--- src/rtl/mem_arbiter_if.sv ---
// mem_arbiter_if: core-side request/response bundle plus the shared RAM port
// of the two-core memory arbiter.
`default_nettype none

interface mem_arbiter_if #(
   parameter int WORD_W = 32,
   parameter int CPUS   = 2
);
   logic [CPUS-1:0]             iREN;
   logic [CPUS-1:0]             dREN;
   logic [CPUS-1:0]             dWEN;
   logic [CPUS-1:0][WORD_W-1:0] iaddr;
   logic [CPUS-1:0][WORD_W-1:0] daddr;
   logic [CPUS-1:0][WORD_W-1:0] dstore;
   logic [CPUS-1:0]             iwait;
   logic [CPUS-1:0]             dwait;
   logic [CPUS-1:0][WORD_W-1:0] iload;
   logic [CPUS-1:0][WORD_W-1:0] dload;
   logic                        ramREN;
   logic                        ramWEN;
   logic [WORD_W-1:0]           ramaddr;
   logic [WORD_W-1:0]           ramstore;
   logic [WORD_W-1:0]           ramload;
   logic [1:0]                  ramstate;

   // Arbiter side
   modport slave (
      input  iREN, dREN, dWEN, iaddr, daddr, dstore, ramload, ramstate,
      output iwait, dwait, iload, dload, ramREN, ramWEN, ramaddr, ramstore
   );

   // Cores and RAM side
   modport master (
      output iREN, dREN, dWEN, iaddr, daddr, dstore, ramload, ramstate,
      input  iwait, dwait, iload, dload, ramREN, ramWEN, ramaddr, ramstore
   );
endinterface

`default_nettype wire

--- src/rtl/mem_arbiter.sv ---
// mem_arbiter: grants one of the two cores' icache/dcache requests to a single
// RAM port; data beats instruction, round-robin between cores within a class.
`default_nettype none

module mem_arbiter #(
   parameter int WORD_W = 32,
   parameter int CPUS   = 2
) (
   input  wire logic     CLK,
   input  wire logic     RST,
   mem_arbiter_if.slave  bus
);
   typedef enum logic {
      IDLE  = 1'b0,
      SERVE = 1'b1
   } state_t;

   localparam logic [1:0] RAM_ACCESS = 2'b10;

   state_t          state, state_nx;
   logic            grant_core, grant_core_nx;
   logic            grant_d, grant_d_nx;
   logic            rr, rr_nx;

   logic [CPUS-1:0] d_req;
   logic [CPUS-1:0] cls_req;
   logic            pick_d;
   logic            pick_core;
   logic            granted_active;
   logic [CPUS-1:0] iwait_c;
   logic [CPUS-1:0] dwait_c;
   logic            ram_ren_c;
   logic            ram_wen_c;

   assign d_req = bus.dREN | bus.dWEN;

   // Winner selection: any data request wins the class, rr breaks core ties.
   always_comb begin
      pick_d    = |d_req;
      cls_req   = pick_d ? d_req : bus.iREN;
      pick_core = (cls_req[0] & cls_req[1]) ? rr : cls_req[1];
   end

   assign granted_active = grant_d ? d_req[grant_core] : bus.iREN[grant_core];

   always_ff @(posedge CLK) begin
      if (RST) begin
         state      <= IDLE;
         grant_core <= 1'b0;
         grant_d    <= 1'b0;
         rr         <= 1'b0;
      end else begin
         state      <= state_nx;
         grant_core <= grant_core_nx;
         grant_d    <= grant_d_nx;
         rr         <= rr_nx;
      end
   end

   always_comb begin
      state_nx      = state;
      grant_core_nx = grant_core;
      grant_d_nx    = grant_d;
      rr_nx         = rr;
      ram_ren_c     = 1'b0;
      ram_wen_c     = 1'b0;
      iwait_c       = '1;
      dwait_c       = '1;

      case (state)
         IDLE: begin
            if (|d_req || |bus.iREN) begin
               grant_core_nx = pick_core;
               grant_d_nx    = pick_d;
               state_nx      = SERVE;
            end
         end
         SERVE: begin
            if (grant_d) begin
               ram_wen_c = bus.dWEN[grant_core];
               ram_ren_c = bus.dREN[grant_core] & ~bus.dWEN[grant_core];
            end else begin
               ram_ren_c = bus.iREN[grant_core];
            end

            // A dropped request is abandoned silently; only ACCESS completes.
            if (!granted_active) begin
               state_nx = IDLE;
            end else if (bus.ramstate == RAM_ACCESS) begin
               if (grant_d) dwait_c[grant_core] = 1'b0;
               else         iwait_c[grant_core] = 1'b0;
               rr_nx    = ~grant_core;
               state_nx = IDLE;
            end
         end
         default: state_nx = IDLE;
      endcase

      if (RST) begin
         ram_ren_c = 1'b0;
         ram_wen_c = 1'b0;
         iwait_c   = '1;
         dwait_c   = '1;
      end
   end

   assign bus.ramREN   = ram_ren_c;
   assign bus.ramWEN   = ram_wen_c;
   assign bus.iwait    = iwait_c;
   assign bus.dwait    = dwait_c;
   assign bus.ramaddr  = grant_d ? bus.daddr[grant_core] : bus.iaddr[grant_core];
   assign bus.ramstore = bus.dstore[grant_core];

   generate
      for (genvar c = 0; c < CPUS; c++) begin : g_load
         assign bus.iload[c] = bus.ramload;
         assign bus.dload[c] = bus.ramload;
      end
   endgenerate

endmodule

`default_nettype wire

--- src/flat_wrapper.sv ---
// flat-port wrapper written by rule: the top's interface ports become plain ports
module mem_arbiter_flat 
#(
   parameter int WORD_W = 32,
   parameter int CPUS   = 2
)
  (CLK, RST, bus_iREN, bus_dREN, bus_dWEN, bus_iaddr, bus_daddr, bus_dstore, bus_ramload, bus_ramstate, bus_iwait, bus_dwait, bus_iload, bus_dload, bus_ramREN, bus_ramWEN, bus_ramaddr, bus_ramstore);
  mem_arbiter_if #(.WORD_W(WORD_W), .CPUS(CPUS)) bus_i ();
  input  wire logic CLK;
  input  wire logic RST;
  input wire logic [$bits(bus_i.iREN)-1:0] bus_iREN;
  input wire logic [$bits(bus_i.dREN)-1:0] bus_dREN;
  input wire logic [$bits(bus_i.dWEN)-1:0] bus_dWEN;
  input wire logic [$bits(bus_i.iaddr)-1:0] bus_iaddr;
  input wire logic [$bits(bus_i.daddr)-1:0] bus_daddr;
  input wire logic [$bits(bus_i.dstore)-1:0] bus_dstore;
  input wire logic [$bits(bus_i.ramload)-1:0] bus_ramload;
  input wire logic [$bits(bus_i.ramstate)-1:0] bus_ramstate;
  output wire logic [$bits(bus_i.iwait)-1:0] bus_iwait;
  output wire logic [$bits(bus_i.dwait)-1:0] bus_dwait;
  output wire logic [$bits(bus_i.iload)-1:0] bus_iload;
  output wire logic [$bits(bus_i.dload)-1:0] bus_dload;
  output wire logic [$bits(bus_i.ramREN)-1:0] bus_ramREN;
  output wire logic [$bits(bus_i.ramWEN)-1:0] bus_ramWEN;
  output wire logic [$bits(bus_i.ramaddr)-1:0] bus_ramaddr;
  output wire logic [$bits(bus_i.ramstore)-1:0] bus_ramstore;
  assign bus_i.iREN = bus_iREN;
  assign bus_i.dREN = bus_dREN;
  assign bus_i.dWEN = bus_dWEN;
  assign bus_i.iaddr = bus_iaddr;
  assign bus_i.daddr = bus_daddr;
  assign bus_i.dstore = bus_dstore;
  assign bus_i.ramload = bus_ramload;
  assign bus_i.ramstate = bus_ramstate;
  assign bus_iwait = bus_i.iwait;
  assign bus_dwait = bus_i.dwait;
  assign bus_iload = bus_i.iload;
  assign bus_dload = bus_i.dload;
  assign bus_ramREN = bus_i.ramREN;
  assign bus_ramWEN = bus_i.ramWEN;
  assign bus_ramaddr = bus_i.ramaddr;
  assign bus_ramstore = bus_i.ramstore;
  mem_arbiter #(.WORD_W(WORD_W), .CPUS(CPUS)) u_core (.CLK(CLK), .RST(RST), .bus(bus_i));
endmodule
--- config.mk ---
export PLATFORM = ihp-sg13g2
export DESIGN_NAME = mem_arbiter_flat
export DESIGN_NICKNAME = d
export VERILOG_FILES = /design/src/rtl/mem_arbiter_if.sv /design/src/rtl/mem_arbiter.sv /design/src/flat_wrapper.sv
export SDC_FILE = /design/constraint.sdc
export NUM_CORES = 1
export LEC_CHECK = 0
export BUFFER_PORTS_ARGS = -buffer_cell sg13g2_buf_2
export CAP_MARGIN = 20
export CORE_ASPECT_RATIO = 1.1
export CORE_MARGIN = 20
export CORE_UTILIZATION = 29
export CTS_CLUSTER_DIAMETER = 120
export DETAILED_ROUTE_END_ITERATION = 6
export PLACE_DENSITY = 0.84
export SLEW_MARGIN = 10
export SYNTH_ARGS = -nofsm -noshare
export SYNTH_HDL_FRONTEND = slang
export SYNTH_SLANG_ARGS = --single-unit
export TNS_END_PERCENT = 30
--- constraint.sdc ---
create_clock -name CLK -period 1.4 [get_ports CLK]
set_clock_uncertainty 0.15 [all_clocks]
set_input_delay 0.14 -clock CLK [delete_from_list [all_inputs] [get_ports CLK]]
set_output_delay 0.14 -clock CLK [all_outputs]
set_load 0.01 [all_outputs]
==> run_results.csv, run 1 <==
group,metric,value,unit
drt,drt_iter0_drc,119,
final_layout,layout.nets,644,
clock_network,h-tree-depth,1,
worst_setup_path,cp.arrival,1.05,ns
drt,viasPerCell,5.819,
timing,setup_tns,0,ns
drt,ant_nets,0,
timing,fmax,0.7468,GHz
min_path,hold_depth,0,
worst_setup_path,critPathMaxStageDelay,0.36,ns
global_routing,grt_pass1_wl,22360,µm
worst_setup_path,worstPathRequired,1.11,ns
timing,drv_fanout,0,
power_and_ir_drop,pwr-share-comb,71.4,%
yosys,synth-seq-cells,4,
clock_network,clock-sinks,4,
yosys,synth_warnings,1,
yosys,yosysMostFrequentCell,"buf_1",
global_routing,grt_pass1_vias,2545,
place,finalWeightedCongestion,0.6204,
drt,via_count,2374,
worst_setup_path,critPathBufInv,3,
die,nWellTaps,0,
worst_setup_path,cp-start-kind,"input pin",
timing,finalSetupViolations,0,
worst_setup_path,startpoint,"RST",
drt,drt_wl_total,16580,µm
worst_setup_path,path_delay_family,"buffers and inverters",
worst_setup_path,r2r_end,"u_core.rr",
final_layout,drive_above_1_share,72.06,%
yosys,ys_top_cells_by_area,"mux4_1, buf_1, mux2_1, dfrbpq_1, buf_2",
power_and_ir_drop,p_sw_share,31.35,%
run,drv_cap,0,
worst_setup_path,critPathMaxFanout,7,
timing,fin_crit,1.339,ns
min_path,hold_path.class,"in2out",
clock_network,clockBufferDepth,2,
global_routing,grt_usage,9.388,%
yosys,yosysTopAreaCellShare,34.95,%
worst_setup_path,cpMaxStageDelayCell,"dlygate4sd3_1",
timing,worst_slew_pin_slew,0.2606,ns
worst_setup_path,cp-end-kind,"output port",
clock_network,post-cts-setup-buffers,0,
final_layout,antenna_cells,0,
die,die_h,155.0,µm
die,die_w,144.6,µm
yosys,synth_top_area_cell,"mux4_1",
worst_setup_path,cp-endpoint,"bus_dwait[1]",
drt,drc,0,
clock_network,cts_root_buf,"buf_4",
worst_setup_path,reg2reg_depth,5,
final_layout,areaGrowthSynthToFinish,48.67,%
place,dpl.hpwl,15260,µm
die,rows,29,
outcome,outcome,"finished clean",
power_and_ir_drop,seq_power_share,17.4,%
die,ioPinCount,432,
drt,wl_per_cell,40.64,µm
worst_setup_path,crit_top_cell,"buf_2",
timing,slew-limit-headroom,89.61,%
yosys,synth.cell_area,3489,µm²
global_routing,grt_max_degree,9,
timing,drv_slew,0,
power_and_ir_drop,intPower,0.0006791,W
die,core,11420,µm²
worst_setup_path,r2r-start,"u_core.grant_core",
worst_setup_path,regToRegSetupSlack,0.29,ns
power_and_ir_drop,power,0.0009900,W
place,io_buffers,271,
power_and_ir_drop,powerDensity,190.8,nW/µm²
worst_setup_path,cp.depth,6,
worst_setup_path,worstPathCellList,"dlygate4sd3_1, buf_2, nand2b_1, nor2_2, nand4_1, buf_2",
yosys,synthTopCellsByCount,"buf_1, mux2_1, mux4_1",
timing,min_period_over_period,95.65,%
yosys,synthCells,253,
yosys,netlist-cell-type-count,26,
power_and_ir_drop,clkPwrFrac,11.3,%
die,fp.dieArea,22420,µm²
global_routing,grt-ovfl-total,0,
power_and_ir_drop,switching_power,0.0003104,W
worst_setup_path,critPathKind,"in2out",
die,start_util,30.56,%
global_routing,antenna_found_initial,0,
yosys,ys_seq_area_share,5.616,%
clock_network,cts_made_buffers,3,
yosys,synth_area_per_cell,13.79,µm²
power_and_ir_drop,p_leak,429.9,nW
clock_network,clock_latency,0.16,ns
clock_network,cts_tree,"done",
power_and_ir_drop,peakVddDrop,1.452,mV
yosys,synth_flop_cell,"dfrbpq_1",
drt,firstDrtPassIters,4,
timing,final-hold-violation-count,0,
logic make-up (layout without fill, tap and decap cells):
group	count (synthesis)	in the layout	synth area share, %
other	1	4	0.2080
buffers and inverters	141	293	30.99
AOI/OAI and AO/OA	9	9	2.546
and+or+nand+nor	33	33	8.529
muxes	65	65	52.11
DFF	4	4	5.616
power groups by stage:
| stage | clock [W] | sequential (W) | combinational (W) |
|---|---|---|---|
| after global placement | 0 | 0.000172 | 0.000685 |
| after global routing | 0.000121 | 0.000173 | 0.000748 |
| after floorplan | 0 | 0.000169 | 0.000440 |
| after detailed placement | 0 | 0.000173 | 0.000701 |
| final | 0.000112 | 0.000172 | 0.000707 |
| after CTS | 0.000115 | 0.000171 | 0.000706 |
area by class of cell:
class	count	area [µm²]
fill	708	6231
timing repair buffer	289	2703
multi-input combinational	107	2208
sequential	4	197.8
clock buffer	3	43.55
tie	4	29.03
inverter	1	5.443
metrics by stage:
stage | utilization, % | setup WS, ns | std cells | hold slack (ns) | instance area, µm²
finish | 45.43 | 0.06095 | 408 | 0.1300 | 5187
global route | 45.43 | -0.00005196 | 408 | 0.1302 | 5187
CTS | 45.27 | -0.001963 | 408 | 0.1301 | 5169
detailed placement | 44.70 | 0.1457 | 404 | 0.1301 | 5104
global placement | 44.70 | 0.1965 | 404 | 0.1301 | 5104
floorplan | - | 0.3717 | 256 | 0.04272 | 3511
layout by cell type (no fill, tap or decap), drive strengths merged, types with 2 or more instances in the layout:
master / n
buf: 291
mux2: 33
mux4: 32
nor2: 8
nand2b: 5
nand2: 5
a21oi: 5
tiehi: 4
nor2b: 4
dfrbpq: 4
nand3: 3
a22oi: 2
nand4: 2
worst min path at each step:
stage | slack, ns | endpoint | startpoint
after global placement | 0.13 | bus_dload[14] | bus_ramload[14]
after CTS | 0.13 | bus_dload[14] | bus_ramload[14]
after detailed placement | 0.13 | bus_dload[14] | bus_ramload[14]
after global routing | 0.13 | bus_iload[6] | bus_ramload[6]
final | 0.13 | bus_iload[5] | bus_ramload[5]
after floorplan | 0.04 | u_core.state | RST
worst register-to-register path: stages (launching register included):
cell and delay [ns]:
dfrbpq_2 0.23, and2_1 0.12, or3_2 0.10, nand4_1 0.16
nor4_1 0.13, nand2b_1 0.10
state kept, by name (all words and copies together) (netlist names):
| register | cells |
|---|---|
| u_core.state | 1 |
| u_core.grant_d | 1 |
| u_core.grant_core | 1 |
| u_core.rr | 1 |
per-layer routing:
| layer | global-route usage, % | up-vias | wire (µm) |
|---|---|---|---|
| Metal3 | 12.54 | 123 | 6103 |
| Metal1 | - | 1113 | - |
| Metal5 | 0 | - | 0 |
| Metal2 | 26.09 | 1138 | 9697 |
| Metal4 | 0.9205 | 0 | 782 |
timing repair:
item / in CTS / in global routing
hold buffers: 1 / 0
resized for setup: 1 / 5
setup endpoints to repair: 7 / 29
hold endpoints to repair: 1 / 0
No activity file was read; power rests on OpenSTA's default activity.
==> inputs of run 2 (changes only) <==
--- a/config.mk
+++ b/config.mk
@@ -10,6 +10,7 @@
 export CORE_ASPECT_RATIO = 1.1
 export CORE_MARGIN = 20
 export CORE_UTILIZATION = 29
+export CTS_BUF_LIST = sg13g2_buf_16
 export CTS_CLUSTER_DIAMETER = 120
 export DETAILED_ROUTE_END_ITERATION = 6
 export PLACE_DENSITY = 0.84
==> run 2 against run 1 <==
Cell area increased by 1.1%. Critical path depth down 2. Sequential share of layout area decreased by 0.077 points. Clock power rose to 3.3 times the previous value. Final cell count shrank 0.25%. Core utilization rose by 0.51 points. Worst hold slack got worse by 0.087 ns. Sequential power about the same. Register-to-register slack got worse by 0.05 ns. Critical path type is now reg2out. Highest routed layer unchanged.
==> run_results.csv, run 2 (same netlist as run 1, synthesis figures left out) <==
group,metric,value,unit
worst_setup_path,cp.arrival,1.06,ns
worst_setup_path,r2r-start,"u_core.grant_core",
clock_network,clk_pin_slew_worst_paths,0.02,ns
die,core,11420,µm²
clock_network,cts_made_buffers,3,
timing,slew-limit-headroom,89.97,%
min_path,hold_path_end,"u_core.state",
power_and_ir_drop,pwr-share-comb,56.4,%
final_layout,nFillCells,700,
power_and_ir_drop,p_sw_share,27.16,%
worst_setup_path,critPathKind,"reg2out",
min_path,hold_path.class,"in2reg",
drt,wl_per_cell,40.81,µm
worst_setup_path,critPathMaxFanout,8,
power_and_ir_drop,p_leak,429.7,nW
final_layout,final_common_cell,"buf_2",
clock_network,cts_tree,"done",
timing,final-hold-violation-count,0,
timing,fin_crit,1.349,ns
timing,setup_tns,0,ns
place,dp.cells,404,
die,fp.dieArea,22420,µm²
global_routing,antenna_found_initial,0,
global_routing,grt_usage,9.419,%
power_and_ir_drop,seq_power_share,13.8,%
timing,fin_ws,0.05134,ns
worst_setup_path,cp-end-kind,"output port",
drt,drt_iter0_drc,101,
timing,worst_slew_pin_slew,0.2515,ns
final_layout,final_cells,407,
global_routing,grt-ovfl-total,0,
place,dpl.hpwl,15260,µm
timing,drv_fanout,0,
timing,fmax,0.7415,GHz
drt,viasPerCell,5.762,
place,place_ws,0.1457,ns
clock_network,clockBufferDepth,2,
place,finalWeightedCongestion,0.6204,
worst_setup_path,worstPathRequired,1.11,ns
drt,drc,0,
die,rows,29,
place,io_buffers,271,
drt,via_count,2345,
clock_network,cts_hold_buffers,0,
power_and_ir_drop,powerDensity,237.9,nW/µm²
timing,drv_slew,0,
clock_network,cts_root_buf,"buf_16",
die,ioPinCount,432,
worst_setup_path,regToRegSetupSlack,0.24,ns
timing,min_period_over_period,96.33,%
final_layout,areaGrowthSynthToFinish,50.34,%
drt,ant_nets,0,
timing,rsz0062_at_grt,"yes",
worst_setup_path,r2r_end,"u_core.rr",
min_path,hold_depth,2,
clock_network,h-tree-depth,1,
die,start_util,30.56,%
die,die_h,155.0,µm
power_and_ir_drop,clkPwrFrac,29.9,%
clock_network,clock_latency,0.12,ns
worst_setup_path,reg2reg_depth,5,
die,die_w,144.6,µm
global_routing,grt_max_degree,9,
final_layout,layout.nets,643,
die,nWellTaps,0,
timing,finalSetupViolations,0,
drt,firstDrtPassIters,4,
power_and_ir_drop,switching_power,0.0003389,W
global_routing,grt_pass1_wl,22380,µm
outcome,outcome,"finished clean",
drt,drt_wl_total,16610,µm
power_and_ir_drop,intPower,0.0009085,W
global_routing,grt_pass1_vias,2543,
run,drv_cap,0,
final_layout,drive_above_1_share,71.50,%
power_and_ir_drop,peakVddDrop,3.142,mV
worst_setup_path,cp-start-kind,"flop",
min_path,min_from,"RST",
clock_network,clock-sinks,4,
final_layout,antenna_cells,0,
final_layout,mostFrequentLayoutCells,"buf_2, mux2_1, mux4_1, nor2_1",
run 2: worst max-delay path: stages (launching register included):
cell and delay [ns]:
dfrbpq_1 0.25, buf_2 0.22, buf_2 0.19, mux2_1 0.19
buf_2 0.10
run 2: final cells by class:
| type | instances | area, µm² | area share (%) |
|---|---|---|---|
| Timing Repair Buffer | 288 | 2674 | 50.99 |
| Multi-Input combinational cell | 107 | 2204 | 42.03 |
| Tie cell | 4 | 29.03 | 0.5534 |
| Sequential cell | 4 | 196.0 | 3.736 |
| Inverter | 1 | 5.443 | 0.1038 |
| Clock buffer | 3 | 136.1 | 2.594 |
run 2: power by group through the flow:
stage	sequential (W)	combinational, W	clock (W)
after global routing	0.000172	0.000744	0.000382
after global placement	0.000172	0.000685	0
after detailed placement	0.000173	0.000701	0
final	0.000172	0.000704	0.000373
after floorplan	0.000169	0.000440	0
after CTS	0.000172	0.000704	0.000376
run 2: through the flow:
stage	hold WS, ns	util, %	instance area, µm²	total power [W]
2_1_floorplan	0.04272	-	3511	0.0006091
3_3_place_gp	0.1301	44.70	5104	0.0008571
3_5_place_dp	0.1301	44.70	5104	0.0008733
4_1_cts	0.03600	45.89	5240	0.001251
5_1_grt	0.04550	45.94	5245	0.001299
6_report	0.04347	45.94	5245	0.001248
run 2: what timing repair did:
item | CTS | global route
setup endpoints to repair | 0 | 16
endpoints found under the hold margin | 0 | 0
resized for setup | 0 | 1
setup buffers | 0 | 0
run 2: worst max-delay path by stage:
stage                                  from               end  slack, ns  depth (start not counted)
after detailed placement  u_core.grant_core   bus_ramaddr[28]       0.15                          4
after global routing      u_core.grant_core  bus_ramstore[25]      -0.01                          4
after floorplan           u_core.grant_core  bus_ramstore[22]       0.37                          4
after global placement    u_core.grant_core   bus_ramaddr[25]       0.20                          4
final                     u_core.grant_core  bus_ramstore[25]       0.05                          4
after CTS                 u_core.grant_core   bus_ramaddr[28]       0.02                          4
run 2: per-layer routing:
layer / wire length, µm / share of wire (%) / up-vias / track usage (%)
Metal5: 0 / 0 / - / 0
Metal4: 575 / 3.5 / 0 / 0.9205
Metal3: 6106 / 37 / 106 / 12.64
Metal2: 9927 / 60 / 1127 / 26.09
Metal1: - / - / 1112 / -
==> inputs of run 3 (changes only) <==
--- a/config.mk
+++ b/config.mk
@@ -5,11 +5,13 @@
 export SDC_FILE = /design/constraint.sdc
 export NUM_CORES = 1
 export LEC_CHECK = 0
+export ABC_AREA = 1
+export ABC_CLOCK_PERIOD_IN_PS = 1400
 export BUFFER_PORTS_ARGS = -buffer_cell sg13g2_buf_2
 export CAP_MARGIN = 20
 export CORE_ASPECT_RATIO = 1.1
 export CORE_MARGIN = 20
-export CORE_UTILIZATION = 29
+export CORE_UTILIZATION = 31
 export CTS_BUF_LIST = sg13g2_buf_16
 export CTS_CLUSTER_DIAMETER = 120
 export DETAILED_ROUTE_END_ITERATION = 6
==> run 3 against run 2 <==
Cell area up 7.8%. Non-clock buffer count increased by 25. Clock power decreased by 1%. Fmax rose by 1.2%. Via count rose by 33%. Wire length increased by 2.6%. Largest power group unchanged. Register-to-register slack better by 0.05 ns.
==> run_results.csv, run 3 <==
group,metric,value,unit
outcome,outcome,"finished clean",
timing,worst_hold_slack,0.03112,ns
min_path,hold_path.class,"in2reg",
final_layout,layout.nets,810,
yosys,netlist-cell-type-count,25,
run,drv_cap,0,
die,core,12030,µm²
yosys,yosysMostFrequentCell,"buf_1",
final_layout,mostFrequentLayoutCells,"buf_2, nand2_1, a21oi_1, a22oi_1, mux2_1",
final_layout,areaGrowthSynthToFinish,46.00,%
timing,final-hold-violation-count,0,
timing,worst_slew_pin_slew,0.1724,ns
timing,fin_crit,1.333,ns
worst_setup_path,cp-start-kind,"flop",
yosys,synth_warnings,1,
timing,rsz0062_at_grt,"no",
worst_setup_path,reg2reg_depth,9,
timing,setup_tns,0,ns
die,start_util,32.20,%
global_routing,grt-ovfl-total,0,
drt,drc,0,
yosys,synthCells,409,
global_routing,grt_pass1_wl,23930,µm
worst_setup_path,cp-end-kind,"output port",
clock_network,clockBufferDepth,2,
worst_setup_path,worstPathRequired,1.11,ns
die,die_w,146.6,µm
clock_network,clock-sinks,4,
place,io_buffers,271,
worst_setup_path,critPathKind,"reg2out",
clock_network,h-tree-depth,1,
clock_network,clock_latency,0.12,ns
timing,fmax,0.7503,GHz
worst_setup_path,cpMaxStageDelayCell,"dfrbpq_1",
yosys,ys_top_cells_by_area,"buf_1, a21oi_1, mux2_1, nand2_1, a22oi_1",
yosys,synth_top_area_cell,"buf_1",
final_layout,nFillCells,758,
worst_setup_path,cp.arrival,1.04,ns
global_routing,grt_usage,9.419,%
yosys,synth_area_per_cell,9.471,µm²
yosys,synth_flop_cell,"dfrbpq_1",
worst_setup_path,regToRegSetupSlack,0.29,ns
worst_setup_path,worstPathCellList,"buf_2, buf_2, buf_1, mux2_1, buf_2",
power_and_ir_drop,powerDensity,252.2,nW/µm²
power_and_ir_drop,p_leak,441.9,nW
timing,fin_ws,0.06716,ns
die,ioPinCount,432,
worst_setup_path,r2r-start,"u_core.grant_core",
drt,via_count,3120,
global_routing,grt_max_degree,9,
worst_setup_path,cp-endpoint,"bus_ramstore[11]",
worst_setup_path,critPathMaxFanout,8,
die,fp.dieArea,23050,µm²
yosys,synth.cell_area,3874,µm²
timing,finalSetupViolations,0,
drt,wl_per_cell,29.69,µm
yosys,synth-seq-cells,4,
timing,drv_slew,0,
place,finalWeightedCongestion,0.6533,
final_layout,drive_above_1_share,51.92,%
global_routing,antenna_found_initial,0,
drt,drt_iter0_drc,164,
clock_network,cts_tree,"done",
die,rows,30,
drt,ant_nets,0,
timing,drv_fanout,0,
place,place_ws,0.1622,ns
worst_setup_path,r2r_end,"u_core.rr",
clock_network,cts_made_buffers,3,
timing,min_period_over_period,95.20,%
global_routing,grt_pass1_vias,3130,
die,die_h,157.2,µm
clock_network,clk_pin_slew_worst_paths,0.02,ns
worst_setup_path,crit_top_cell,"buf_2",
power_and_ir_drop,peakVddDrop,7.096,mV
place,dpl.hpwl,15520,µm
yosys,synthTopCellsByCount,"buf_1, nand2_1, a21oi_1",
worst_setup_path,critPathMaxStageDelay,0.19,ns
drt,viasPerCell,5.436,
drt,drt_wl_total,17040,µm
drt,firstDrtPassIters,4,
die,nWellTaps,0,
worst_setup_path,startpoint,"u_core.grant_core",
final_layout,utilization,47.01,%
yosys,yosysTopAreaCellShare,25.68,%
clock_network,cts_root_buf,"buf_16",
timing,slew-limit-headroom,93.12,%
yosys,ys_seq_area_share,5.060,%
final_layout,antenna_cells,0,
final_layout,final_common_cell,"buf_2",
[run 3: changes by cell type after synthesis, moves of 8 or more]
cell	change
a22oi_1	+31
mux4_1	-32
a21oi_1	+64
nand2_1	+70
inv_1	+11
buf_1	+8
[run 3: cell type report]
type	instances	area (µm²)	share of cell area [%]
tie	4	29.03	0.5133
sequential	4	196.0	3.465
timing repair buffer	313	2841	50.24
inverter	14	87.09	1.540
multi-input combinational	236	2366	41.84
clock buffer	3	136.1	2.406
[run 3: metrics by stage]
stage | total power (W) | std cells | cell area, µm²
floorplan | 0.0007171 | 412 | 3896
global placement | 0.001026 | 571 | 5512
detailed placement | 0.001051 | 571 | 5512
CTS | 0.001423 | 574 | 5648
global route | 0.001507 | 574 | 5655
finish | 0.001426 | 574 | 5655
[run 3: logic make-up (layout without fill, tap and decap cells)]
family / Yosys count / in the layout / share of synthesized area (%)
compound gates: 108 / 108 / 26.96
buf+inv: 168 / 330 / 33.69
flops: 4 / 4 / 5.060
mux: 32 / 32 / 14.99
other cells: 1 / 4 / 0.1874
simple gates: 96 / 96 / 19.12
[run 3: repair_timing]
item,CTS,global route
hold buffers,0,0
setup endpoints to repair,0,10
setup buffers,0,0
hold endpoints to repair,0,0
gates resized for setup,0,3
[run 3: worst min path at each step]
stage	start	end	slack [ns]	depth (start not counted)
CTS	RST	u_core.state	0.03	2
finish	RST	u_core.state	0.03	2
global placement	bus_ramload[23]	bus_iload[55]	0.13	0
detailed placement	bus_ramload[23]	bus_iload[55]	0.13	0
global route	RST	u_core.state	0.04	2
floorplan	RST	u_core.grant_d	0.04	1
[run 3: power by group]
group	internal [W]	switching (W)	total [W]
clock	0.000310	0.0000585	0.000369
sequential	0.000166	0.00000639	0.000172
combinational	0.000456	0.000429	0.000885
total	0.000932	0.000494	0.00143
[run 3: worst max-delay path: cells and delay by family (launching register included)]
kind | cells | cell delay, ns
flops | 1 | 0.19
buf+inv | 4 | 0.54
mux | 1 | 0.19
[run 3: metal layers]
metal	vias to the layer above	global-route usage (%)	routed length, µm
Metal3	132	14.27	7452
Metal4	2	1.174	766
Metal1	1578	-	-
Metal2	1408	23.68	8819
Metal5	-	0	3
